This run uses the ASAP7 PDK with modified .lib files. The gates' delay, capacitance and power values were changed, so the results differ from those of the original ASAP7. The other PDK files (.lef, .gds, wire RC) are unchanged.

==> config.mk <==
export PLATFORM = asap7
export DESIGN_NAME = cos_loss_seq_ctrl
export DESIGN_NICKNAME = d
export VERILOG_FILES = /design/src/rtl/cos_loss_pkg.sv /design/src/rtl/cos_loss_rd_track.sv /design/src/rtl/cos_loss_seq_ctrl.sv
export SDC_FILE = /design/constraint.sdc
export NUM_CORES = 1
export LEC_CHECK = 0
export BC_NLDM_LIB_FILES = /design/modified/asap7sc7p5t_AO_RVT_FF_nldm_211120.lib /design/modified/asap7sc7p5t_INVBUF_RVT_FF_nldm_220122.lib /design/modified/asap7sc7p5t_OA_RVT_FF_nldm_211120.lib /design/modified/asap7sc7p5t_SIMPLE_RVT_FF_nldm_211120.lib /design/modified/asap7sc7p5t_SEQ_RVT_FF_nldm_220123.lib
export BUFFER_PORTS_ARGS = -buffer_cell BUFx4_ASAP7_75t_R
export CAP_MARGIN = 10
export CORE_ASPECT_RATIO = 1.5
export CORE_UTILIZATION = 55
export CORNER = BC
export CTS_CLUSTER_DIAMETER = 8
export DETAILED_ROUTE_END_ITERATION = 7
export PLACE_DENSITY = 0.75
export SLEW_MARGIN = 25
export SYNTH_ARGS = -nofsm -noshare
export SYNTH_HDL_FRONTEND = slang
export SYNTH_SLANG_ARGS = --single-unit
==> constraint.sdc <==
# times in ps, capacitances in fF
create_clock -name clk -period 500 [get_ports clk]
set_input_delay 100 -clock clk [delete_from_list [all_inputs] [get_ports clk]]
set_output_delay 100 -clock clk [all_outputs]
set_load 2 [all_outputs]
==> src/rtl/cos_loss_pkg.sv <==
// Shared types and Q2.30 constants for the cosine-loss sequencer.
package cos_loss_pkg;

  localparam int Q_W    = 32;
  localparam int Q_FRAC = 30;

  localparam logic [Q_W-1:0] ONE_Q30     = 32'h4000_0000;
  localparam logic [Q_W-1:0] NEG_ONE_Q30 = 32'hC000_0000;

  typedef enum logic [2:0] {
    IDLE,
    CLR,
    ISSUE,
    DRAIN,
    FIN,
    ACC,
    DONE
  } state_t;

  // 1 - clamp(cos, -1.0, +1.0); always in 0..0x8000_0000, so it fits 32 bits unsigned
  function automatic logic [Q_W-1:0] loss_term(input logic [Q_W-1:0] cos_val);
    logic signed [Q_W-1:0] c;
    c = $signed(cos_val);
    if (c > $signed(ONE_Q30))          c = $signed(ONE_Q30);
    else if (c < $signed(NEG_ONE_Q30)) c = $signed(NEG_ONE_Q30);
    return ONE_Q30 - $unsigned(c);
  endfunction

endpackage

==> src/rtl/cos_loss_rd_track.sv <==
// Tracks granted reads through the fixed memory latency; the tail strobe is the
// MAC enable and an all-zero pipe means every issued read has been consumed.
module cos_loss_rd_track #(
  parameter int RD_LAT = 2
) (
  input  logic clk,
  input  logic rst,
  input  logic issue,
  output logic mac_en,
  output logic pipe_empty
);

  logic [RD_LAT-1:0] pipe;

  // shift issue strobes toward the MAC; reset drops anything in flight
  always_ff @(posedge clk) begin
    if (rst) begin
      pipe <= '0;
    end else begin
      pipe[0] <= issue;
      for (int i = 1; i < RD_LAT; i++) pipe[i] <= pipe[i-1];
    end
  end

  assign mac_en     = pipe[RD_LAT-1];
  assign pipe_empty = ~|pipe;

endmodule

==> src/rtl/cos_loss_seq_ctrl.sv <==
// Row sequencer for the cosine-similarity loss: issues operand reads, frames
// the MAC with clear/enable, hands each row to the cos unit, accumulates
// (1 - cos) and reports the mean over all rows.
// Handshakes: a read is issued in any cycle with mem_req && mem_gnt; while
// mem_req is high and mem_gnt low, mem_addr is held. fin_start is a one-cycle
// pulse and fin_done is a one-cycle pulse that is only honoured in FIN.
module cos_loss_seq_ctrl
  import cos_loss_pkg::*;
#(
  parameter int ADDR_W = 16,
  parameter int RD_LAT = 2,
  parameter int ACC_W  = 48
) (
  input  logic              clk,
  input  logic              rst,
  input  logic              start,
  input  logic [15:0]       cfg_len,
  input  logic [3:0]        cfg_log2_rows,
  input  logic [ADDR_W-1:0] cfg_base,
  output logic              busy,
  output logic              mem_req,
  output logic [ADDR_W-1:0] mem_addr,
  input  logic              mem_gnt,
  output logic              mac_clr,
  output logic              mac_en,
  output logic              fin_start,
  input  logic              fin_done,
  input  logic [31:0]       fin_cos,
  output logic              done,
  output logic              err,
  output logic [31:0]       loss_out,
  output state_t            dbg_state
);

  state_t            state, state_nxt;
  logic [15:0]       len_q, elem_cnt, row_cnt;
  logic [3:0]        lg_q;
  logic [ADDR_W-1:0] addr_q;
  logic [ACC_W-1:0]  acc_q, acc_sum;
  logic [31:0]       cos_q, loss_q, loss_nxt;
  logic              err_q, fin_seen;
  logic              issue, last_elem, last_row, pipe_empty;

  assign issue     = mem_req & mem_gnt;
  assign last_elem = (elem_cnt == len_q - 16'd1);
  assign last_row  = (row_cnt == ((16'd1 << lg_q) - 16'd1));
  assign acc_sum   = acc_q + {{(ACC_W-32){1'b0}}, loss_term(cos_q)};
  assign loss_nxt  = 32'(acc_sum >> lg_q);

  cos_loss_rd_track #(.RD_LAT(RD_LAT)) u_rd_track (
    .clk        (clk),
    .rst        (rst),
    .issue      (issue),
    .mac_en     (mac_en),
    .pipe_empty (pipe_empty)
  );

  // state register
  always_ff @(posedge clk) begin
    if (rst) state <= IDLE;
    else     state <= state_nxt;
  end

  // next-state logic and Moore outputs
  always_comb begin
    state_nxt = state;
    busy      = (state != IDLE);
    mem_req   = (state == ISSUE);
    mac_clr   = (state == CLR);
    fin_start = (state == FIN) && !fin_seen;
    done      = (state == DONE);
    err       = (state == DONE) && err_q;
    case (state)
      IDLE:    if (start) state_nxt = (cfg_len == 16'd0) ? DONE : CLR;
      CLR:     state_nxt = ISSUE;
      ISSUE:   if (issue && last_elem) state_nxt = DRAIN;
      DRAIN:   if (pipe_empty) state_nxt = FIN;
      FIN:     if (fin_done) state_nxt = ACC;
      ACC:     state_nxt = last_row ? DONE : CLR;
      DONE:    state_nxt = IDLE;
      default: state_nxt = IDLE;
    endcase
  end

  // config latch, address/counter advance, cos capture and loss accumulation
  always_ff @(posedge clk) begin
    if (rst) begin
      len_q    <= '0;
      lg_q     <= '0;
      addr_q   <= '0;
      elem_cnt <= '0;
      row_cnt  <= '0;
      acc_q    <= '0;
      cos_q    <= '0;
      loss_q   <= '0;
      err_q    <= 1'b0;
      fin_seen <= 1'b0;
    end else begin
      fin_seen <= (state == FIN);
      case (state)
        IDLE: if (start) begin
          len_q    <= cfg_len;
          lg_q     <= cfg_log2_rows;
          addr_q   <= cfg_base;
          elem_cnt <= '0;
          row_cnt  <= '0;
          acc_q    <= '0;
          err_q    <= (cfg_len == 16'd0);
          if (cfg_len == 16'd0) loss_q <= '0;
        end
        ISSUE: if (issue) begin
          addr_q   <= addr_q + ADDR_W'(1);
          elem_cnt <= last_elem ? 16'd0 : elem_cnt + 16'd1;
        end
        FIN: if (fin_done) cos_q <= fin_cos;
        ACC: begin
          acc_q   <= acc_sum;
          row_cnt <= row_cnt + 16'd1;
          if (last_row) loss_q <= loss_nxt;
        end
        default: ;
      endcase
    end
  end

  assign mem_addr  = addr_q;
  assign loss_out  = loss_q;
  assign dbg_state = state;

endmodule

==> asap7_excerpts/config.mk <==
# Excerpt of asap7/config.mk
# The design's config.mk overrides what is set with ?=.
export DONT_USE_CELLS          = *x1p*_ASAP7* *xp*_ASAP7*
export DONT_USE_CELLS          += SDF* ICG*
export MIN_ROUTING_LAYER       ?= M2
export MIN_CLK_ROUTING_LAYER   ?= M4
export MAX_ROUTING_LAYER       ?= M7
==> asap7_excerpts/tech.lef <==
# Excerpt of asap7/lef/asap7_tech_1x_201209.lef
LAYER M1
  TYPE ROUTING ;
  DIRECTION VERTICAL ;
  PITCH 0.036 ;
  WIDTH 0.018 ;
END M1
LAYER M2
  TYPE ROUTING ;
  DIRECTION HORIZONTAL ;
  WIDTH 0.018 ;
  PITCH 0.045 0.036 ;
END M2
LAYER M3
  TYPE ROUTING ;
  DIRECTION VERTICAL ;
  PITCH 0.036 ;
  WIDTH 0.018 ;
END M3
LAYER M4
  TYPE ROUTING ;
  DIRECTION HORIZONTAL ;
  PITCH 0.048 ;
  WIDTH 0.024 ;
END M4
LAYER M5
  TYPE ROUTING ;
  DIRECTION VERTICAL ;
  PITCH 0.048 ;
  WIDTH 0.024 ;
END M5
LAYER M6
  TYPE ROUTING ;
  DIRECTION HORIZONTAL ;
  PITCH 0.064 ;
  WIDTH 0.032 ;
END M6
LAYER M7
  TYPE ROUTING ;
  DIRECTION VERTICAL ;
  PITCH 0.064 ;
  WIDTH 0.032 ;
  TYPE ROUTING ;
  DIRECTION VERTICAL ;
END M7
# Excerpt of asap7/lef/asap7sc7p5t_28_R_1x_220121a.lef
SITE asap7sc7p5t
  CLASS CORE ;
  SIZE 0.054 BY 0.270 ;
END asap7sc7p5t
==> asap7_excerpts/setRC.tcl <==
# Excerpt of asap7/setRC.tcl
# kohm/um and fF/um, for estimates until the routed wires are extracted.
set_layer_rc -layer M2 -resistance 4.62311E-02 -capacitance 1.84542E-01
set_layer_rc -layer M3 -resistance 3.63251E-02 -capacitance 1.53955E-01
set_layer_rc -layer M4 -resistance 2.03083E-02 -capacitance 1.89434E-01
set_layer_rc -layer M5 -resistance 1.93005E-02 -capacitance 1.71593E-01
set_layer_rc -layer M6 -resistance 1.18619E-02 -capacitance 1.76146E-01
set_layer_rc -layer M7 -resistance 1.25311E-02 -capacitance 1.47030E-01
set_wire_rc -signal -resistance 3.23151E-02 -capacitance 1.73323E-01
set_wire_rc -clock -resistance 5.13971E-02 -capacitance 1.44549E-01
==> asap7_excerpts/modified/cells.lib <==
/* modified .lib (not the original values) */
/* Excerpt of the modified library that the flow read. Cells: for some kinds of gate, the type with
   the most instances after synthesis of the first run. Some cells of the worst setup path after
   layout of the first run are included. Some of that path's arcs have their delay table, with only
   the index points near the path's slews and loads. Where several tables fit an arc's edges, the
   slowest sets its delay; tables that set no delay on this path are left out. Further tables are
   examples, with their first few index points only. Units and nominal conditions, the same in each
   file, are given once. Other cells, attributes and tables are omitted. */
/* /design/modified/asap7sc7p5t_AO_RVT_FF_nldm_211120.lib (modified) */
library (asap7sc7p5t_AO_RVT_FF_nldm_211120) {
  delay_model : table_lookup;
  capacitive_load_unit (1,ff);
  leakage_power_unit : "1pW";
  time_unit : "1ps";
  voltage_unit : "1V";
  nom_voltage : 0.77;
  lu_table_template (delay_template_7x7_x1) {
    variable_1 : input_net_transition;
    variable_2 : total_output_net_capacitance;
  }
  power_lut_template (power_template_7x7_x1) {
    variable_1 : input_transition_time;
    variable_2 : total_output_net_capacitance;
  }
  cell (AO21x1_ASAP7_75t_R) {
    area : 0.08748;
    leakage_power () {
      value : 50.0292;
    }
    pin (Y) {
      direction : output;
      function : "(A1 * A2) + (B)";
      internal_power () {
        related_pin : "B";
        when : "(!A1 * !A2)";
        rise_power (power_template_7x7_x1) {
          index_1 ("5, 10, 20");
          index_2 ("0.72, 1.44, 2.88");
          values ( \
            "0.0996504, 0.104338, 0.108404", \
            "0.0948656, 0.0987232, 0.102931", \
            "0.092064, 0.0955608, 0.100005" \
          );
        }
      }
    }
    pin (A1) {
      direction : input;
      capacitance : 0.694409;
      rise_capacitance : 0.694409;
      fall_capacitance : 0.684989;
    }
    pin (A2) {
      direction : input;
      capacitance : 0.710274;
      rise_capacitance : 0.710274;
      fall_capacitance : 0.710081;
    }
    pin (B) {
      direction : input;
      capacitance : 0.710599;
      rise_capacitance : 0.702036;
      fall_capacitance : 0.710599;
    }
  }
  cell (AO31x2_ASAP7_75t_R) {
    area : 0.23328;
    pin (Y) {
      direction : output;
      function : "(A1 * A2 * A3) + (B)";
      timing () {
        related_pin : "A2";
        timing_sense : positive_unate;
        timing_type : combinational;
        cell_rise (delay_template_7x7_x1) {
          index_1 ("10, 20");
          index_2 ("11.52, 23.04");
          values ( \
            "25.0108, 37.1452", \
            "26.5482, 38.6806" \
          );
        }
      }
    }
    pin (A1) {
      direction : input;
      capacitance : 1.385;
      rise_capacitance : 1.36667;
      fall_capacitance : 1.385;
    }
    pin (A2) {
      direction : input;
      capacitance : 1.29659;
      rise_capacitance : 1.29659;
      fall_capacitance : 1.29475;
    }
    pin (A3) {
      direction : input;
      capacitance : 1.28531;
      rise_capacitance : 1.28531;
      fall_capacitance : 1.28355;
    }
    pin (B) {
      direction : input;
      capacitance : 1.11549;
      rise_capacitance : 1.11549;
      fall_capacitance : 1.11472;
    }
  }
}
/* /design/modified/asap7sc7p5t_INVBUF_RVT_FF_nldm_220122.lib (modified) */
library (asap7sc7p5t_INVBUF_RVT_FF_nldm_211120) {
  lu_table_template (delay_template_7x7_x1) {
    variable_1 : input_net_transition;
    variable_2 : total_output_net_capacitance;
  }
  cell (BUFx2_ASAP7_75t_R) {
    area : 0.0729;
    leakage_power () {
      value : 75.6714;
    }
    pin (Y) {
      direction : output;
      function : "A";
      timing () {
        related_pin : "A";
        timing_sense : positive_unate;
        timing_type : combinational;
        cell_rise (delay_template_7x7_x1) {
          index_1 ("5, 10");
          index_2 ("1.44, 2.88, 5.76");
          values ( \
            "8.85477, 10.4506, 13.2804", \
            "9.91875, 11.5105, 14.342" \
          );
        }
      }
    }
    pin (A) {
      direction : input;
      capacitance : 0.703991;
      rise_capacitance : 0.703991;
      fall_capacitance : 0.703581;
    }
  }
  cell (INVx1_ASAP7_75t_R) {
    area : 0.04374;
    leakage_power () {
      value : 33.9208;
    }
    pin (Y) {
      direction : output;
      function : "!A";
      timing () {
        related_pin : "A";
        timing_sense : negative_unate;
        timing_type : combinational;
        cell_rise (delay_template_7x7_x1) {
          index_1 ("5, 10");
          index_2 ("0.72, 1.44, 2.88");
          values ( \
            "4.11845, 5.68443, 8.75088", \
            "5.29046, 7.01793, 10.0706" \
          );
        }
      }
    }
    pin (A) {
      direction : input;
      capacitance : 0.936691;
      rise_capacitance : 0.936639;
      fall_capacitance : 0.936691;
    }
  }
}
/* /design/modified/asap7sc7p5t_OA_RVT_FF_nldm_211120.lib (modified) */
library (asap7sc7p5t_OA_RVT_FF_nldm_211120) {
  lu_table_template (delay_template_7x7_x1) {
    variable_1 : input_net_transition;
    variable_2 : total_output_net_capacitance;
  }
  cell (OA211x2_ASAP7_75t_R) {
    area : 0.11664;
    leakage_power () {
      value : 74.7116;
    }
    pin (Y) {
      direction : output;
      function : "(A1 * B * C) + (A2 * B * C)";
    }
    pin (A1) {
      direction : input;
      capacitance : 0.606106;
      rise_capacitance : 0.601036;
      fall_capacitance : 0.606106;
    }
    pin (A2) {
      direction : input;
      capacitance : 0.638869;
      rise_capacitance : 0.638475;
      fall_capacitance : 0.638869;
    }
    pin (B) {
      direction : input;
      capacitance : 0.489459;
      rise_capacitance : 0.489459;
      fall_capacitance : 0.481926;
    }
    pin (C) {
      direction : input;
      capacitance : 0.500932;
      rise_capacitance : 0.500932;
      fall_capacitance : 0.491839;
    }
  }
  cell (OAI22x1_ASAP7_75t_R) {
    area : 0.1458;
    pin (Y) {
      direction : output;
      function : "(!A1 * !A2) + (!B1 * !B2)";
      timing () {
        related_pin : "B2";
        timing_sense : negative_unate;
        timing_type : combinational;
        when : "(A1 * A2 * !B1)";
        cell_rise (delay_template_7x7_x1) {
          index_1 ("5, 10, 20");
          index_2 ("0.72, 1.44");
          values ( \
            "6.54623, 7.89466", \
            "7.60889, 8.96717", \
            "9.63562, 11.2191" \
          );
        }
      }
    }
    pin (A1) {
      direction : input;
      capacitance : 1.34136;
      rise_capacitance : 1.32304;
      fall_capacitance : 1.34136;
    }
    pin (A2) {
      direction : input;
      capacitance : 1.49541;
      rise_capacitance : 1.49541;
      fall_capacitance : 1.49434;
    }
    pin (B1) {
      direction : input;
      capacitance : 1.23692;
      rise_capacitance : 1.23537;
      fall_capacitance : 1.23692;
    }
    pin (B2) {
      direction : input;
      capacitance : 1.39917;
      rise_capacitance : 1.39917;
      fall_capacitance : 1.38075;
    }
  }
}
/* /design/modified/asap7sc7p5t_SIMPLE_RVT_FF_nldm_211120.lib (modified) */
library (asap7sc7p5t_SIMPLE_RVT_FF_nldm_250407) {
  lu_table_template (delay_template_7x7) {
    variable_1 : input_net_transition;
    variable_2 : total_output_net_capacitance;
  }
  power_lut_template (power_template_7x7) {
    variable_1 : input_transition_time;
    variable_2 : total_output_net_capacitance;
  }
  cell (AND3x1_ASAP7_75t_R) {
    area : 0.08748;
    cell_leakage_power : 72.865;
    leakage_power () {
      value : 72.865;
    }
    pin (Y) {
      direction : output;
      function : "(A * B * C)";
      timing () {
        related_pin : "C";
        timing_sense : positive_unate;
        timing_type : combinational;
        cell_rise (delay_template_7x7) {
          index_1 ("20, 40, 80");
          index_2 ("1.44, 2.88, 5.76");
          values ( \
            "16.6409, 20.0802, 26.2451", \
            "18.0269, 21.5247, 27.7848", \
            "20.1404, 23.6662, 29.9687" \
          );
        }
      }
    }
    pin (A) {
      direction : input;
      capacitance : 0.966917;
      rise_capacitance : 0.965585;
      fall_capacitance : 0.966917;
    }
    pin (B) {
      direction : input;
      capacitance : 0.906422;
      rise_capacitance : 0.906422;
      fall_capacitance : 0.889888;
    }
    pin (C) {
      direction : input;
      capacitance : 0.955217;
      rise_capacitance : 0.955217;
      fall_capacitance : 0.937547;
    }
  }
  cell (FAx1_ASAP7_75t_R) {
    area : 0.20412;
    pin (CON) {
      direction : output;
      function : "(!A * !B) + (!A * !CI) + (!B * !CI)";
      timing () {
        related_pin : "CI";
        timing_sense : negative_unate;
        timing_type : combinational;
        when : "(A * !B)";
        cell_fall (delay_template_7x7) {
          index_1 ("10, 20");
          index_2 ("2.88, 5.76");
          values ( \
            "17.6136, 27.2743", \
            "20.0898, 29.7827" \
          );
        }
      }
    }
    pin (SN) {
      direction : output;
      function : "(A * B * !CI) + (A * !B * CI) + (!A * B * CI) + (!A * !B * !CI)";
    }
    pin (A) {
      direction : input;
      capacitance : 2.26804;
      rise_capacitance : 2.26804;
      fall_capacitance : 2.26595;
    }
    pin (B) {
      direction : input;
      capacitance : 2.4886;
      rise_capacitance : 2.48497;
      fall_capacitance : 2.4886;
    }
    pin (CI) {
      direction : input;
      capacitance : 1.83293;
      rise_capacitance : 1.83043;
      fall_capacitance : 1.83293;
    }
  }
  cell (MAJx2_ASAP7_75t_R) {
    area : 0.13122;
    cell_leakage_power : 96.6396;
    leakage_power () {
      value : 96.6396;
    }
    pin (Y) {
      direction : output;
      function : "(A * B) + (A * C) + (B * C)";
    }
    pin (A) {
      direction : input;
      capacitance : 0.732699;
      rise_capacitance : 0.732699;
      fall_capacitance : 0.732359;
    }
    pin (B) {
      direction : input;
      capacitance : 1.38828;
      rise_capacitance : 1.37601;
      fall_capacitance : 1.38828;
    }
    pin (C) {
      direction : input;
      capacitance : 1.19554;
      rise_capacitance : 1.19271;
      fall_capacitance : 1.19554;
    }
  }
  cell (NAND2x1_ASAP7_75t_R) {
    area : 0.08748;
    cell_leakage_power : 40.8928;
    leakage_power () {
      value : 40.8928;
    }
    pin (Y) {
      direction : output;
      function : "(!A) + (!B)";
      timing () {
        related_pin : "B";
        timing_sense : negative_unate;
        timing_type : combinational;
        cell_fall (delay_template_7x7) {
          index_1 ("20, 40, 80");
          index_2 ("0.72, 1.44, 2.88");
          values ( \
            "4.89221, 6.47314, 8.98547", \
            "5.859, 7.98064, 11.3038", \
            "6.82006, 9.56098, 14.0182" \
          );
        }
      }
    }
    pin (A) {
      direction : input;
      capacitance : 1.1653;
      rise_capacitance : 1.1653;
      fall_capacitance : 1.12893;
    }
    pin (B) {
      direction : input;
      capacitance : 1.16699;
      rise_capacitance : 1.16526;
      fall_capacitance : 1.16699;
    }
  }
  cell (NOR2x1_ASAP7_75t_R) {
    area : 0.08748;
    cell_leakage_power : 45.8729;
    leakage_power () {
      value : 45.8729;
    }
    pin (Y) {
      direction : output;
      function : "(!A * !B)";
    }
    pin (A) {
      direction : input;
      capacitance : 1.07855;
      rise_capacitance : 1.04222;
      fall_capacitance : 1.07855;
    }
    pin (B) {
      direction : input;
      capacitance : 1.09315;
      rise_capacitance : 1.09315;
      fall_capacitance : 1.09121;
    }
  }
  cell (NOR3x1_ASAP7_75t_R) {
    area : 0.16038;
    pin (Y) {
      direction : output;
      function : "(!A * !B * !C)";
      timing () {
        related_pin : "C";
        timing_sense : negative_unate;
        timing_type : combinational;
        cell_fall (delay_template_7x7) {
          index_1 ("20, 40, 80");
          index_2 ("2.88, 5.76, 11.52, 23.04");
          values ( \
            "11.9434, 16.1812, 24.4609, 40.8518", \
            "15.4277, 20.082, 28.4068, 44.8101", \
            "20.2963, 26.3253, 36.1247, 52.7574" \
          );
        }
      }
    }
    pin (A) {
      direction : input;
      capacitance : 1.42088;
      rise_capacitance : 1.42088;
      fall_capacitance : 1.41621;
    }
    pin (B) {
      direction : input;
      capacitance : 1.38253;
      rise_capacitance : 1.33375;
      fall_capacitance : 1.38253;
    }
    pin (C) {
      direction : input;
      capacitance : 1.34363;
      rise_capacitance : 1.28954;
      fall_capacitance : 1.34363;
    }
  }
  cell (OR3x1_ASAP7_75t_R) {
    area : 0.08748;
    cell_leakage_power : 47.3244;
    leakage_power () {
      value : 47.3244;
    }
    pin (Y) {
      direction : output;
      function : "(A) + (B) + (C)";
      internal_power () {
        related_pin : "C";
        rise_power (power_template_7x7) {
          index_1 ("5, 10");
          index_2 ("0.72, 1.44");
          values ( \
            "0.31097, 0.321147", \
            "0.303229, 0.311321" \
          );
        }
      }
    }
    pin (A) {
      direction : input;
      capacitance : 0.830193;
      rise_capacitance : 0.830193;
      fall_capacitance : 0.828633;
    }
    pin (B) {
      direction : input;
      capacitance : 0.778747;
      rise_capacitance : 0.763854;
      fall_capacitance : 0.778747;
    }
    pin (C) {
      direction : input;
      capacitance : 0.82076;
      rise_capacitance : 0.804117;
      fall_capacitance : 0.82076;
    }
  }
  cell (OR4x1_ASAP7_75t_R) {
    area : 0.10206;
    pin (Y) {
      direction : output;
      function : "(A) + (B) + (C) + (D)";
      timing () {
        related_pin : "C";
        timing_sense : positive_unate;
        timing_type : combinational;
        cell_fall (delay_template_7x7) {
          index_1 ("5, 10, 20");
          index_2 ("5.76, 11.52");
          values ( \
            "23.5006, 31.6875", \
            "24.0151, 32.2055", \
            "25.0397, 33.2298" \
          );
        }
      }
    }
    pin (A) {
      direction : input;
      capacitance : 0.834301;
      rise_capacitance : 0.834301;
      fall_capacitance : 0.832333;
    }
    pin (B) {
      direction : input;
      capacitance : 0.779329;
      rise_capacitance : 0.764723;
      fall_capacitance : 0.779329;
    }
    pin (C) {
      direction : input;
      capacitance : 0.777664;
      rise_capacitance : 0.761576;
      fall_capacitance : 0.777664;
    }
    pin (D) {
      direction : input;
      capacitance : 0.800663;
      rise_capacitance : 0.783171;
      fall_capacitance : 0.800663;
    }
  }
  cell (XNOR2x2_ASAP7_75t_R) {
    area : 0.16038;
    cell_leakage_power : 135.841;
    leakage_power () {
      value : 135.841;
    }
    pin (Y) {
      direction : output;
      function : "(A * B) + (!A * !B)";
      timing () {
        related_pin : "B";
        timing_sense : positive_unate;
        timing_type : combinational;
        when : "A";
        cell_fall (delay_template_7x7) {
          index_1 ("20, 40");
          index_2 ("1.44, 2.88");
          values ( \
            "20.6743, 23.1063", \
            "24.0691, 26.588" \
          );
        }
      }
    }
    pin (A) {
      direction : input;
      capacitance : 1.12553;
      rise_capacitance : 1.11886;
      fall_capacitance : 1.12553;
    }
    pin (B) {
      direction : input;
      capacitance : 1.05491;
      rise_capacitance : 1.05491;
      fall_capacitance : 0.954946;
    }
  }
}
/* /design/modified/asap7sc7p5t_SEQ_RVT_FF_nldm_220123.lib (modified) */
library (asap7sc7p5t_SEQ_RVT_FF_nldm_220123) {
  lu_table_template (delay_template_7x7) {
    variable_1 : input_net_transition;
    variable_2 : total_output_net_capacitance;
  }
  power_lut_template (passive_power_template_7x1) {
    variable_1 : input_transition_time;
  }
  cell (DFFHQNx1_ASAP7_75t_R) {
    area : 0.2916;
    leakage_power () {
      value : 168.782;
    }
    pin (QN) {
      direction : output;
      function : "IQN";
      timing () {
        related_pin : "CLK";
        timing_sense : non_unate;
        timing_type : rising_edge;
        cell_rise (delay_template_7x7) {
          index_1 ("5, 10");
          index_2 ("2.88, 5.76, 11.52, 23.04");
          values ( \
            "41.2569, 50.1, 65.5796, 95.0737", \
            "42.75, 51.613, 67.1053, 96.5882" \
          );
        }
      }
    }
    pin (CLK) {
      direction : input;
      capacitance : 0.553331;
      rise_capacitance : 0.548496;
      fall_capacitance : 0.553331;
      internal_power () {
        when : "(!D * !QN)";
        fall_power (passive_power_template_7x1) {
          index_1 ("5, 10, 20");
          values ( \
            "0.489058, 0.485111, 0.481597" \
          );
        }
      }
    }
    pin (D) {
      direction : input;
      capacitance : 0.658631;
      rise_capacitance : 0.658631;
      fall_capacitance : 0.656411;
    }
    ff (IQN,IQNN) {
      clocked_on : "CLK";
      next_state : "!D";
    }
  }
}
The following results are with the modified .lib, not the original.
Yosys cells after proc, flatten, opt, wreduce, memory -nomap -nowiden --
Index checks and enable logic that the tools add are counted.
Operators by class: reduce and logical (&&, ||, !) cells 16, shift-type cells 2, add/sub/neg operators 7, eq/ne operators 15, order comparisons 2, bitwise logic cells 1, muxes and demuxes 23
Operators with widths (count):
- 32-bit 2-to-1 mux | 5
- 16-bit case mux with 2 select lines | 3
- 48-bit case mux with 2 select lines | 1
- 16-bit 2-to-1 mux | 5
- 32-bit case mux with 2 select lines | 1
- 16-bit by 1-bit adder with 16-bit output (second input constant) | 3
- 48-bit by 32-bit adder with 48-bit output | 1
- 48-bit 2-to-1 mux | 1
- 48-bit by 4-bit >> shifter with 32-bit output | 1
- 16-bit == test | 2
- 32-bit greater-than comparator (second input constant) | 1
- 32-bit by 31-bit less-than comparator with 1-bit output (second input constant) | 1
- 16-bit by 1-bit subtractor with 16-bit output (second input constant) | 2
- 31-bit by 32-bit subtractor with 32-bit output (first input constant) | 1
- 3-bit 2-to-1 mux | 6
- 3-bit case mux with 6 select lines | 1
- 16-bit logical NOT | 1
- 1-bit by 4-bit << shifter with 16-bit output (first input constant) | 1
- 2-bit != test (second input constant) | 5
- 3-bit == test (second input constant) | 3
- 4-bit AND reduction | 2
- 3-bit by 2-bit == test with 1-bit output (second input constant) | 2
- 2-bit AND reduction | 3
- 2-bit by 1-bit != test with 1-bit output (second input constant) | 2
- 9 further kinds | 12
Storage, ports and cells: register bits after elaboration 187, output and inout bits 58, word-level logic and storage cells 78

Logic depth before layout (Yosys ltp) --
Gate-level depths: netlist of the first run.
depth after elaboration 8, depth in mapped cells 24

Cells and area by module --
From an unflattened synthesis of the first run, not the netlist that was laid out.
Unflattened totals: cells, all modules 2096, area, all modules 251.388 um^2
Modules (own cells, without submodules):
- cos_loss_seq_ctrl | area each 250.382 um^2, seq. area each 53.654 um^2, times used 1, cells an instance 2089
- cos_loss_rd_track | area each 1.006 um^2, seq. area each 0.583 um^2, times used 1, cells an instance 7

Least setup slack after synthesis of the first run --
OpenSTA, ideal clock, no wires.
kind flip-flop to flip-flop, start reg cos_q[16], end reg loss_q[27], in the netlist loss_out[27], buffers on the path 2, arrival time 440.3 ps, setup slack 45.5 ps, stages on the path, launching flop included 24, required time 485.8 ps, path through DFFHQNx1 AND4x1 AND4x1 AO31x2 BUFx3 BUFx3 AND3x1 NAND2x1 INVx1 FAx1 OA31x2 OA31x2 MAJx2 MAJx2 OA21x2 OR4x1 AO21x2 AO31x2 AO21x2 XNOR2x1 OA211x2 AO221x1 AO21x1 AOI211x1
On the way: cells in the longest elaborated chain, start to end 8, elaborated cells on any way between the ends 9, those cells by class add/sub: 2; order compare: 2; shift: 1; mux: 4
Ends and longest elaborated chain:
- from (decl) | line cos_loss_seq_ctrl.sv:40 | logic [31:0] cos_q, loss_q, loss_nxt;
- from (signal assigned) | line cos_loss_seq_ctrl.sv:115 | FIN: if (fin_done) cos_q <= fin_cos;
- 32-bit by 31-bit less-than comparator with 1-bit output | line cos_loss_pkg.sv:25 | else if (c < $signed(NEG_ONE_Q30)) c = $signed(NEG_ONE_Q30);
- 32-bit 2-to-1 mux | line cos_loss_pkg.sv:25
- 32-bit 2-to-1 mux (*) | line cos_loss_pkg.sv:24 | if (c > $signed(ONE_Q30)) c = $signed(ONE_Q30);
- 31-bit by 32-bit subtractor with 32-bit output (*) | line cos_loss_pkg.sv:26 | return ONE_Q30 - $unsigned(c);
- 48-bit by 32-bit adder with 48-bit output (*) | line cos_loss_seq_ctrl.sv:47 | assign acc_sum = acc_q + {{(ACC_W-32){1'b0}}, loss_term(cos_q)};
- 48-bit by 4-bit >> shifter with 32-bit output (*) | line cos_loss_seq_ctrl.sv:48 | assign loss_nxt = 32'(acc_sum >> lg_q);
- 32-bit 2-to-1 mux (*) | line cos_loss_seq_ctrl.sv:119 | if (last_row) loss_q <= loss_nxt;
- 32-bit case mux with 2 select lines (*) | line cos_loss_seq_ctrl.sv:100 | case (state)
- to (signal assigned) | line cos_loss_seq_ctrl.sv:119
- to (decl) | line cos_loss_seq_ctrl.sv:40
Mark *: on every way between the ends. The rest lies on a longest branch, timed or not. The select of a mux whose other input is x is not followed. A chain may end at the register's enable or synchronous reset.

Worst setup path after layout of the first run --
start reg cos_q[18], end reg loss_q[9], in the netlist loss_out[9]
Same word-level chain as after synthesis.

Use of the excerpt's cells after synthesis of the first run --
Cells by type:
- AO21x1 | count 187, total area 16.359 um^2
- DFFHQNx1 | count 186, total area 54.238 um^2
- INVx1 | count 175, total area 7.654 um^2
- OR3x1 | count 167, total area 14.609 um^2
- NAND2x1 | count 165, total area 14.434 um^2
- BUFx2 | count 146, total area 10.643 um^2
- AND3x1 | count 129, total area 11.285 um^2
- OA211x2 | count 125, total area 14.580 um^2
- NOR2x1 | count 105, total area 9.185 um^2
- OR4x1 | count 71, total area 7.246 um^2
- XNOR2x2 | count 66, total area 10.585 um^2
- OAI22x1 | count 21, total area 3.062 um^2
- AO31x2 | count 20, total area 4.666 um^2
- NOR3x1 | count 18, total area 2.887 um^2
- MAJx2 | count 10, total area 1.312 um^2
- FAx1 | count 1, total area 0.204 um^2
- types not in the excerpt (41) | count 753, total area 91.052 um^2
- all cells | count 2345, total area 274.002 um^2

Slew, load and delay along the final worst setup path of the first run --
Extracted parasitics: loads include the wires, and delays are computed at the effective capacitance, not at the whole load.
Launch: kind flip-flop to flip-flop, clock arrival at the launching flip-flop 46.4 ps
Arcs:
- DFFHQNx1 | timing arc CLK->QN, edge in and out rise->rise, wire delay to the input 0.0 ps, input transition 8.7 ps, fanout 6, load 6.32 fF, arc delay 52.5 ps, output arrival 99.0 ps
- AND4x1 | timing arc A->Y, edge in and out rise->rise, wire delay to the input 0.2 ps, input transition 44.9 ps, fanout 3, load 3.95 fF, arc delay 29.2 ps, output arrival 128.3 ps
- AND4x1 | timing arc B->Y, edge in and out rise->rise, wire delay to the input 0.7 ps, input transition 23.9 ps, fanout 2, load 3.21 fF, arc delay 24.8 ps, output arrival 153.8 ps
- AO31x2 | timing arc A2->Y, edge in and out rise->rise, wire delay to the input 0.6 ps, input transition 20.0 ps, fanout 12, load 13.65 fF, arc delay 27.3 ps, output arrival 181.7 ps
- AND3x1 | timing arc C->Y, edge in and out rise->rise, wire delay to the input 3.4 ps, input transition 39.6 ps, fanout 4, load 4.18 fF, arc delay 24.1 ps, output arrival 209.3 ps
- NAND2x1 | timing arc B->Y, edge in and out rise->fall, wire delay to the input 0.3 ps, input transition 23.7 ps, fanout 1, load 1.02 fF, arc delay 5.8 ps, output arrival 215.3 ps
- INVx1 | timing arc A->Y, edge in and out fall->rise, wire delay to the input 0.0 ps, input transition 7.3 ps, fanout 1, load 2.25 fF, arc delay 7.9 ps, output arrival 223.2 ps
- FAx1 | timing arc CI->CON, edge in and out rise->fall, wire delay to the input 0.3 ps, input transition 12.8 ps, fanout 3, load 3.29 fF, arc delay 19.6 ps, output arrival 243.2 ps
- OA31x2 | timing arc A1->Y, edge in and out fall->fall, wire delay to the input 0.1 ps, input transition 33.3 ps, fanout 1, load 1.16 fF, arc delay 15.0 ps, output arrival 258.3 ps
- OA31x2 | timing arc A2->Y, edge in and out fall->fall, wire delay to the input 0.1 ps, input transition 6.9 ps, fanout 2, load 2.67 fF, arc delay 13.9 ps, output arrival 272.3 ps
- MAJx2 | timing arc B->Y, edge in and out fall->fall, wire delay to the input 0.3 ps, input transition 9.4 ps, fanout 1, load 1.64 fF, arc delay 18.1 ps, output arrival 290.6 ps
- MAJx2 | timing arc C->Y, edge in and out fall->fall, wire delay to the input 0.2 ps, input transition 8.2 ps, fanout 3, load 3.18 fF, arc delay 19.0 ps, output arrival 309.9 ps
- OA21x2 | timing arc A2->Y, edge in and out fall->fall, wire delay to the input 0.4 ps, input transition 11.5 ps, fanout 4, load 4.09 fF, arc delay 16.3 ps, output arrival 326.5 ps
- OR4x1 | timing arc C->Y, edge in and out fall->fall, wire delay to the input 0.4 ps, input transition 11.1 ps, fanout 6, load 7.00 fF, arc delay 25.3 ps, output arrival 352.2 ps
- AOI211x1 | timing arc A2->Y, edge in and out fall->rise, wire delay to the input 1.1 ps, input transition 25.3 ps, fanout 4, load 3.73 fF, arc delay 19.3 ps, output arrival 372.7 ps
- NOR3x1 | timing arc C->Y, edge in and out rise->fall, wire delay to the input 0.1 ps, input transition 31.4 ps, fanout 5, load 6.37 fF, arc delay 19.0 ps, output arrival 391.8 ps
- XNOR2x2 | timing arc B->Y, edge in and out fall->fall, wire delay to the input 0.6 ps, input transition 26.7 ps, fanout 2, load 1.49 fF, arc delay 21.9 ps, output arrival 414.2 ps
- AO221x1 | timing arc A1->Y, edge in and out fall->fall, wire delay to the input 0.1 ps, input transition 8.4 ps, fanout 2, load 2.60 fF, arc delay 21.2 ps, output arrival 435.5 ps
- OR3x1 | timing arc B->Y, edge in and out fall->fall, wire delay to the input 0.4 ps, input transition 15.1 ps, fanout 2, load 1.19 fF, arc delay 13.4 ps, output arrival 449.2 ps
- OA211x2 | timing arc B->Y, edge in and out fall->fall, wire delay to the input 0.1 ps, input transition 7.5 ps, fanout 1, load 0.85 fF, arc delay 18.1 ps, output arrival 467.4 ps
- AO21x1 | timing arc B->Y, edge in and out fall->fall, wire delay to the input 0.1 ps, input transition 8.0 ps, fanout 1, load 1.71 fF, arc delay 14.6 ps, output arrival 482.0 ps
- OAI22x1 | timing arc B2->Y, edge in and out fall->rise, wire delay to the input 0.2 ps, input transition 10.6 ps, fanout 1, load 0.74 fF, arc delay 7.8 ps, output arrival 490.0 ps
End of the path: arrival time 490.1 ps, required time 530.3 ps, setup slack 40.3 ps

The following results are with the modified .lib, not the original.
==> results.txt, run 1 <==
The antenna diode count came out at 0. Once the floorplan was initialized, standard cells occupied 55.8% of the core. The transition time of the tightest slew-check pin is 195 ps. The required time of the critical path is 530 ps. The number of resized instances in the post-cts repair step is 0. The hold buffer count at cts came out at 0. Clock latency on the worst-skew pair, taken at its later pin, is 54 ps. The total routed wirelength is 7020 µm.

The synthesized area came out at 274 µm². Once layout is complete, the cells apart from fillers number 2,577. The instance count after placement with tap cells included is 2,545. The via count of the first global-routing pass came out at 20,500.

On the critical path, the stage with the largest delay is an instance of DFFHQNx1_ASAP7_75t_R. The final number of setup-violating endpoints is 0. The final hold violation count is 0. At the end of the flow, the number of nets in the layout was 2,438. The H-tree was split into 4 levels. The count of filler cells inserted in the layout came out at 2,669. The max-capacitance violation count came out at 0. The shortest clock period the worst path allows after layout is 460 ps. The peak fanout along the critical path is 12.

The sum of buffers and inverters on the critical path is 1. The run finished with clean final reports. The completed layout was analyzed and its total power is 0.00341 W.

The most common flop cell mapped by yosys is DFFHQNx1_ASAP7_75t_R. Summing the sequential cell areas from Yosys gives 19.8% of the chip area. The number of distinct library cells after synthesis came out at 57. The share of the synthesized area in the top cell type is 19.8%.

The synthesized area divided by synthesized cell count came out at 0.117 µm². Summed over all layers, the global routing overflow is 0. The highest attainable clock frequency is 2180 MHz.

The type of the worst setup path is flip-flop to flip-flop. The overall die area is 593 µm². The worst slew slack as a fraction of its limit came out at 39.0%.

After the first detailed-routing iteration, the DRC count stood at 603. The via count is 22,500. The final sum of negative setup slack is 0 ps. Traced cell by cell, the critical path runs through AND4x1 -> AND4x1 -> AO31x2 -> AND3x1 -> NAND2x1 -> INVx1 -> FAx1 -> OA31x2 -> OA31x2 -> MAJx2 -> MAJx2 -> OA21x2 -> OR4x1 -> AOI211x1 -> NOR3x1 -> XNOR2x2 -> AO221x1 -> OR3x1 -> OA211x2 -> AO21x1 -> OAI22x1.

The remaining antenna violation count after routing came out at 0. The post-synthesis async set-or-reset flop share is 0%. STA classifies the critical path startpoint as a flip-flop. The register clock-pin slew on the reported worst setup and hold paths came out at 12 ps.

The leakage power came out at 172 nW. The fraction of the cycle the final worst path needs is 91.9%. The post-synthesis cell type with the largest combined area is DFFHQNx1_ASAP7_75t_R. The post-synthesis register bit count is 186. The number of post-CTS setup repair buffers came out at 0. The post-detailed-placement half-perimeter wirelength came out at 5460 µm. The buffer cell driving the clock tree root is BUFx8_ASAP7_75t_R. By instance count, the leading cell after synthesis is AO21x1_ASAP7_75t_R. The number of top-level pins is 131. CTS saw 186 sinks.

The number of placement rows is 100. For the worst setup path, the data arrival time is 490 ps. The net count after synthesis came out at 2,419.

The global-route usage over all layers is 13.9%. Of the cells placed in the final design, the portion with a size suffix greater than 1 is 34.0%. The worst supply voltage drop on vdd came out at 5.32 mV. The final worst setup slack is 40.3 ps. The floorplan die width is 20.2 µm. Yosys attributes the largest share of cell area to DFFHQNx1_ASAP7_75t_R (20%), AO21x1_ASAP7_75t_R (6.0%), OR3x1_ASAP7_75t_R (5.3%), OA211x2_ASAP7_75t_R (5.3%), NAND2x1_ASAP7_75t_R (5.3%). The number of remaining DRC errors came out at 0.

The standard cell core area is 491 µm². After technology mapping, the gate count stands at 2,345. STA classifies the critical path endpoint as a flip-flop. TritonCTS built the clock tree. The routed via count divided by cell count is 8.73.

The maximum number of pins on one net before global-route repair is 64. Setup repair after global routing left no endpoint under its margin. The total of warnings raised by yosys came out at 1. The wire length of the first global-routing pass is 10,600 µm. The power density relative to cell area is 11,700 nW/µm². The number of buffer cells added on primary ports came out at 130.

In the synthesized netlist, the cells that appear most often are AO21x1_ASAP7_75t_R (187), DFFHQNx1_ASAP7_75t_R (186), INVx1_ASAP7_75t_R (175), OR3x1_ASAP7_75t_R (167), NAND2x1_ASAP7_75t_R (165). The maximum clock skew at final layout came out at 14.3 ps. The number of max-slew violations in the final report is 0. Broken down by cell family, the worst path's largest delay share belongs to compound AO/OA/AOI/OAI gates. The vertical die dimension is 29.3 µm. The post-place setup slack came out at 46.2 ps. The global placer's final weighted congestion came out at 0.639. The area overhead of the layout relative to synthesis is 6.16%.

The path class of the lowest-slack min-delay path is flip-flop to flip-flop. The maximum number of buffers from clock root to sink is 2. The maximum single-stage delay on the critical path came out at 53 ps.

The number of CTS-inserted buffers came out at 17. After detailed routing, the average wire length per cell comes to 2.72 µm. The detailed-router iteration count before antenna repair came out at 4.
-- through the flow --
stage | hold slack, ps | instance area (µm²) | utilization, %
4_1_cts | 33.9 | 291 | 59.2
3_5_place_dp | 33.7 | 284 | 57.8
5_1_grt | 34.4 | 291 | 59.2
3_3_place_gp | 33.3 | 284 | 57.8
6_report | 33.6 | 291 | 59.2
2_1_floorplan | 32.6 | 274 | -
-- path summary, 6_finish.rpt --
check,startpoint,endpoint,slack [ps],depth (start not counted)
min,loss_out[23]$_SDFFE_PP0P_,loss_out[23]$_SDFFE_PP0P_,34,1
max reg2reg,cos_q[18]$_SDFFE_PP0P_,loss_out[9]$_SDFFE_PP0P_,40,21
min reg2reg,loss_out[23]$_SDFFE_PP0P_,loss_out[23]$_SDFFE_PP0P_,34,1
max,cos_q[18]$_SDFFE_PP0P_,loss_out[9]$_SDFFE_PP0P_,40,21
-- routing by layer --
metal,track usage (%),wire length (µm),vias up
M1,-,-,8617
M2,28.8,2360,12300
M3,31.3,3770,1380
M4,2.75,633,177
M5,3.82,249,2
M6,0,4,0
M7,0,0,-
-- registers in the layout, summed over array words and instances (netlist names) --
register,cells
elem_cnt,16
err_q,1
row_cnt,16
mem_addr,16
cos_q,32
u_rd_track.pipe,2
acc_q,47
dbg_state,3
fin_seen,1
loss_out,32
len_q,16
lg_q,4
-- cells in the final DEF, fill, tap and decap left out, types with 24 or more instances in the layout --
master                synthesis  layout
OR3x1_ASAP7_75t_R           167     167
OR2x2_ASAP7_75t_R            70      70
OR4x1_ASAP7_75t_R            71      71
AO221x1_ASAP7_75t_R          29      29
AOI211x1_ASAP7_75t_R         24      24
INVx1_ASAP7_75t_R           175     175
BUFx4_ASAP7_75t_R             0     130
XNOR2x2_ASAP7_75t_R          66      66
BUFx3_ASAP7_75t_R             8      25
OA21x2_ASAP7_75t_R          101     101
AOI21x1_ASAP7_75t_R          52      52
DFFHQNx1_ASAP7_75t_R        186     183
NAND2x1_ASAP7_75t_R         165     165
OA211x2_ASAP7_75t_R         125     125
AND4x1_ASAP7_75t_R           63      63
AO21x1_ASAP7_75t_R          187     187
AND3x1_ASAP7_75t_R          129     129
NOR2x1_ASAP7_75t_R          105     105
AND2x2_ASAP7_75t_R          124     124
OAI21x1_ASAP7_75t_R          62      62
-- cell families after synthesis --
family | after synthesis | synth area share, %
compound gates | 740 | 33.2
flops | 186 | 19.8
xor+xnor | 94 | 5.54
fa+ha+maj | 11 | 0.553
simple gates | 979 | 33.7
buf+inv | 335 | 7.21
-- power breakdown --
part / switching, W / leakage [nW] / internal, W
clock: 0.000293 / 5.83 / 0.000317
combinational: 0.00141 / 131 / 0.000871
sequential: 0.0000878 / 34.4 / 0.000435
-- worst reg2reg max path, stage delays in order, from the launching register on --
cell                  delay [ps]
DFFHQNx1_ASAP7_75t_R          53
AND4x1_ASAP7_75t_R            29
AND4x1_ASAP7_75t_R            25
AO31x2_ASAP7_75t_R            28
AND3x1_ASAP7_75t_R            28
NAND2x1_ASAP7_75t_R            6
INVx1_ASAP7_75t_R              8
FAx1_ASAP7_75t_R              20
OA31x2_ASAP7_75t_R            15
OA31x2_ASAP7_75t_R            14
MAJx2_ASAP7_75t_R             18
MAJx2_ASAP7_75t_R             19
OA21x2_ASAP7_75t_R            17
OR4x1_ASAP7_75t_R             26
AOI211x1_ASAP7_75t_R          20
NOR3x1_ASAP7_75t_R            19
XNOR2x2_ASAP7_75t_R           22
AO221x1_ASAP7_75t_R           21
OR3x1_ASAP7_75t_R             14
OA211x2_ASAP7_75t_R           18
AO21x1_ASAP7_75t_R            15
OAI22x1_ASAP7_75t_R            8
-- cell type report --
class | instances | area, µm² | area share, %
Tap cell | 200 | 5.83 | 2.00
Timing Repair Buffer | 159 | 16.0 | 5.51
Clock buffer | 21 | 5.76 | 1.98
Multi-Input combinational cell | 1824 | 200 | 68.8
Sequential cell | 186 | 54.3 | 18.7
Inverter | 176 | 7.71 | 2.65
Clock inverter | 11 | 1.25 | 0.431
No activity file was read; power rests on OpenSTA's default activity.
==> run 2: changes to the inputs <==
--- a/config.mk
+++ b/config.mk
@@ -14,6 +14,7 @@
 export CTS_CLUSTER_DIAMETER = 8
 export DETAILED_ROUTE_END_ITERATION = 7
 export PLACE_DENSITY = 0.75
+export RECOVER_POWER = 25
 export SLEW_MARGIN = 25
 export SYNTH_ARGS = -nofsm -noshare
 export SYNTH_HDL_FRONTEND = slang
The following results are with the modified .lib, not the original.
==> run 2 against run 1 <==
Compared with the run above:
- critical path depth did not move
- critical path type unchanged
- sequential power barely moved
- setup slack got worse by 5.0 ps
- critical endpoint unchanged
- clock skew rose by 3.2 ps
- first-iteration DRC count fell by 4.5%
==> results.txt, run 2 (same netlist as run 1, synthesis figures left out) <==
The register bank with the most flops is acc_q (unchanged). The wire length of the first global-routing pass came out at 10,600 µm (unchanged). The final standard cell count with taps included and fillers excluded was 2,577 (unchanged). The register clock-pin slew on the reported worst setup and hold paths came out at 14 ps (was 12 ps).

The max-capacitance violation count is 0 (unchanged). The number of top-level pins came out at 131 (unchanged). The highest attainable clock frequency is 2150 MHz (was 2180 MHz). The type of element launching the critical path was a flip-flop (unchanged). The detailed-router iteration count before antenna repair is 4 (unchanged).

Most frequent cells in the layout: AO21x1_ASAP7_75t_R (187), DFFHQNx1_ASAP7_75t_R (184), INVx1_ASAP7_75t_R (175), OR3x1_ASAP7_75t_R (167), NAND2x1_ASAP7_75t_R (165) (was AO21x1_ASAP7_75t_R (187), DFFHQNx1_ASAP7_75t_R (183), INVx1_ASAP7_75t_R (175), OR3x1_ASAP7_75t_R (167), NAND2x1_ASAP7_75t_R (165)). The fraction of power consumed by combinational cells came to 66.7% (was 66.8%). The number of remaining DRC errors is 0 (unchanged). The net switching power figure is 0.00179 W (about the same). The via count came out at 22,700 (was 22,500).

The antenna diode count came out at 0 (unchanged). The number of CTS-inserted buffers came out at 17 (unchanged). The part of the total power dissipated in the clock network came out at 17.9% (about the same). The peak fanout along the critical path came to 12 (unchanged). The sum of buffers and inverters on the critical path is 1 (unchanged). The maximum number of buffers from clock root to sink was 2 (unchanged). The fraction of the cycle the final worst path needs is 93.0% (was 91.9%). The total stage count of the critical path came out at 21 (unchanged). The hold buffer count at cts is 0 (unchanged). The path class of the lowest-slack min-delay path is flip-flop to flip-flop (unchanged). The global-route usage over all layers is 13.9% (unchanged).

The initial detailed-routing violation count came to 576 (was 603). The number of buffer cells added on primary ports is 130 (unchanged). The starting density of the core came out at 55.8% (unchanged). Setup repair after global routing missed its margin: no (unchanged).

The required time of the critical path is 530 ps (about the same). The flip-flop count of the largest register after layout came out at 47 (unchanged). The transition time of the tightest slew-check pin came out at 243 ps (was 195 ps). The latest clock arrival within the worst-skew pair came out at 57 ps (was 54 ps). The worst supply voltage drop on vdd was 5.34 mV (was 5.32 mV).

The layout cell share with drive strength beyond 1 came out at 34.0% (about the same). The standard cell core area was 491 µm² (unchanged). The post-place instance area came to 284 µm² (unchanged). The number of cells on the worst reg-to-reg path came out at 21 (unchanged). The worst hold margin came out at 33.6 ps (about the same). The routed via count divided by cell count came out at 8.80 (was 8.73). The worst hold path depth was 1 (unchanged). The post-route standard cell area excluding fillers came to 291 µm² (about the same).

The via count of the first global-routing pass came out at 20,500 (unchanged). The number of resized instances in the post-cts repair step was 0 (unchanged). The total congestion overflow is 0 (unchanged).

The number of clock sinks came to 186 (unchanged). The worst reg-to-reg setup slack is 35 ps (was 40 ps). The number of placement rows came to 100 (unchanged).

The maximum clock skew at final layout came out at 17.5 ps (was 14.3 ps). Cell Chain, Critical Path: AND4x1 -> AND4x1 -> AO31x2 -> AND3x1 -> NAND2x1 -> INVx1 -> FAx1 -> OA31x2 -> OA31x2 -> MAJx2 -> MAJx2 -> OA21x2 -> OR4x1 -> AOI211x1 -> NOR3x1 -> XNOR2x2 -> AO221x1 -> OR3x1 -> OA211x2 -> AO21x1 -> OAI22x1 (unchanged). The internal power component is 0.00163 W (was 0.00162 W). The CTS tree is built (unchanged).

The maximum number of pins on one net before global-route repair came to 64 (unchanged). The post-detailed-placement half-perimeter wirelength came out at 5460 µm (unchanged). The remaining antenna violation count after routing is 0 (unchanged).

The area overhead of the layout relative to synthesis is 6.10% (was 6.16%). The total routed wirelength is 7020 µm (about the same). The shortest clock period the worst path allows after layout came out at 465 ps (was 460 ps).

The cell with the largest stage delay on the worst path is DFFHQNx1_ASAP7_75t_R (unchanged). The endpoint class of the critical path is a flip-flop (unchanged). The worst slew slack as a fraction of its limit came out at 23.9% (was 39.0%). The switching fraction of total power is 52.4% (about the same).

The instance count after placement with tap cells included is 2,545 (unchanged). The final-stage net count came out at 2,438 (unchanged). The type of the worst setup path is flip-flop to flip-flop (unchanged). The register share of total power came out at 15.3% (about the same). The final number of setup-violating endpoints came out at 0 (unchanged).

Status: complete, no violations (unchanged). The data arrival time at the worst-slack endpoint is 494 ps (was 490 ps). The most common cell after layout, fill and taps aside is AO21x1_ASAP7_75t_R (unchanged). The buffer cell driving the clock tree root is BUFx8_ASAP7_75t_R (unchanged). The overall die area is 593 µm² (unchanged). The leakage power came out at 171 nW (was 172 nW). The number of max-slew violations in the final report is 0 (unchanged). The floorplan die width came out at 20.2 µm (unchanged). The final hold violation count came to 0 (unchanged). The global placer's final weighted congestion was 0.639 (unchanged).

The average wire length per cell after detail routing is 2.73 µm (was 2.72 µm). The maximum single-stage delay on the critical path was 53 ps (about the same). The total number of H-tree levels was 4 (unchanged).

The critical path's top delay family is compound AO/OA/AOI/OAI gates (unchanged). The vertical die dimension came out at 29.3 µm (unchanged). The count of filler cells inserted in the layout came to 2,675 (was 2,669). The number of post-CTS setup repair buffers came out at 0 (unchanged).

The power density relative to cell area came out at 11,700 nW/µm² (about the same). The final sum of negative setup slack came out at 0 ps (unchanged).
## run 2: changes by cell type in the layout (fill, tap and decap cells not counted)
cell / change
BUFx3_ASAP7_75t_R: -3
DFFHQNx1_ASAP7_75t_R: +1
BUFx6f_ASAP7_75t_R: -1
DFFHQNx2_ASAP7_75t_R: -1
BUFx4_ASAP7_75t_R: -1
BUFx2_ASAP7_75t_R: +5
## run 2: worst paths after layout
path                              from                        end
min          loss_out[23]$_SDFFE_PP0P_  loss_out[23]$_SDFFE_PP0P_
min reg2reg  loss_out[23]$_SDFFE_PP0P_  loss_out[23]$_SDFFE_PP0P_
max reg2reg     cos_q[18]$_SDFFE_PP0P_   loss_out[9]$_SDFFE_PP0P_
max             cos_q[18]$_SDFFE_PP0P_   loss_out[9]$_SDFFE_PP0P_
## run 2: per-stage QoR
step	power [W]	setup slack, ps	util [%]
2_1_floorplan	0.00253	45.5	-
3_3_place_gp	0.00276	51.2	57.8
3_5_place_dp	0.00278	46.2	57.8
4_1_cts	0.00339	40.5	59.2
5_1_grt	0.00351	28.9	59.2
6_report	0.00341	35.2	59.2
## run 2: routing by layer
metal	wire (µm)	GRT usage, %	up-vias	share of wire [%]
M1	-	-	8617	-
M2	2330	28.8	12400	33
M3	3780	31.3	1486	54
M4	657	2.75	179	9.4
M5	248	3.82	0	3.5
M6	0	0	0	0
M7	0	0	-	0
## run 2: worst register-to-register path: cells and delay by family (launching register included)
kind / cells / stage delay, ps
AO/OA/AOI/OAI: 9 / 157
AND/OR/NAND/NOR: 7 / 148
adder cells (fa/ha/maj): 3 / 58
flip-flops: 1 / 53
XOR/XNOR: 1 / 22
buffers and inverters: 1 / 8
## run 2: final cells by class
| cell class | count | area (µm²) | area share, % |
|---|---|---|---|
| multi-input cells | 1824 | 200 | 68.8 |
| flip-flops and latches | 186 | 54.3 | 18.7 |
| repair buffers | 159 | 15.9 | 5.47 |
| inverters | 176 | 7.71 | 2.65 |
| well taps | 200 | 5.83 | 2.01 |
| clock buffers | 21 | 5.76 | 1.98 |
| clock inverters | 11 | 1.25 | 0.431 |
## run 2: power groups by stage
| stage | clock, W | combinational, W | sequential (W) |
|---|---|---|---|
| final | 0.000612 | 0.00228 | 0.000523 |
| after CTS | 0.000614 | 0.00226 | 0.000523 |
| after detailed placement | 0 | 0.00225 | 0.000531 |
| after floorplan | 0 | 0.00203 | 0.000497 |
| after global placement | 0 | 0.00223 | 0.000530 |
| after global routing | 0.000632 | 0.00235 | 0.000526 |
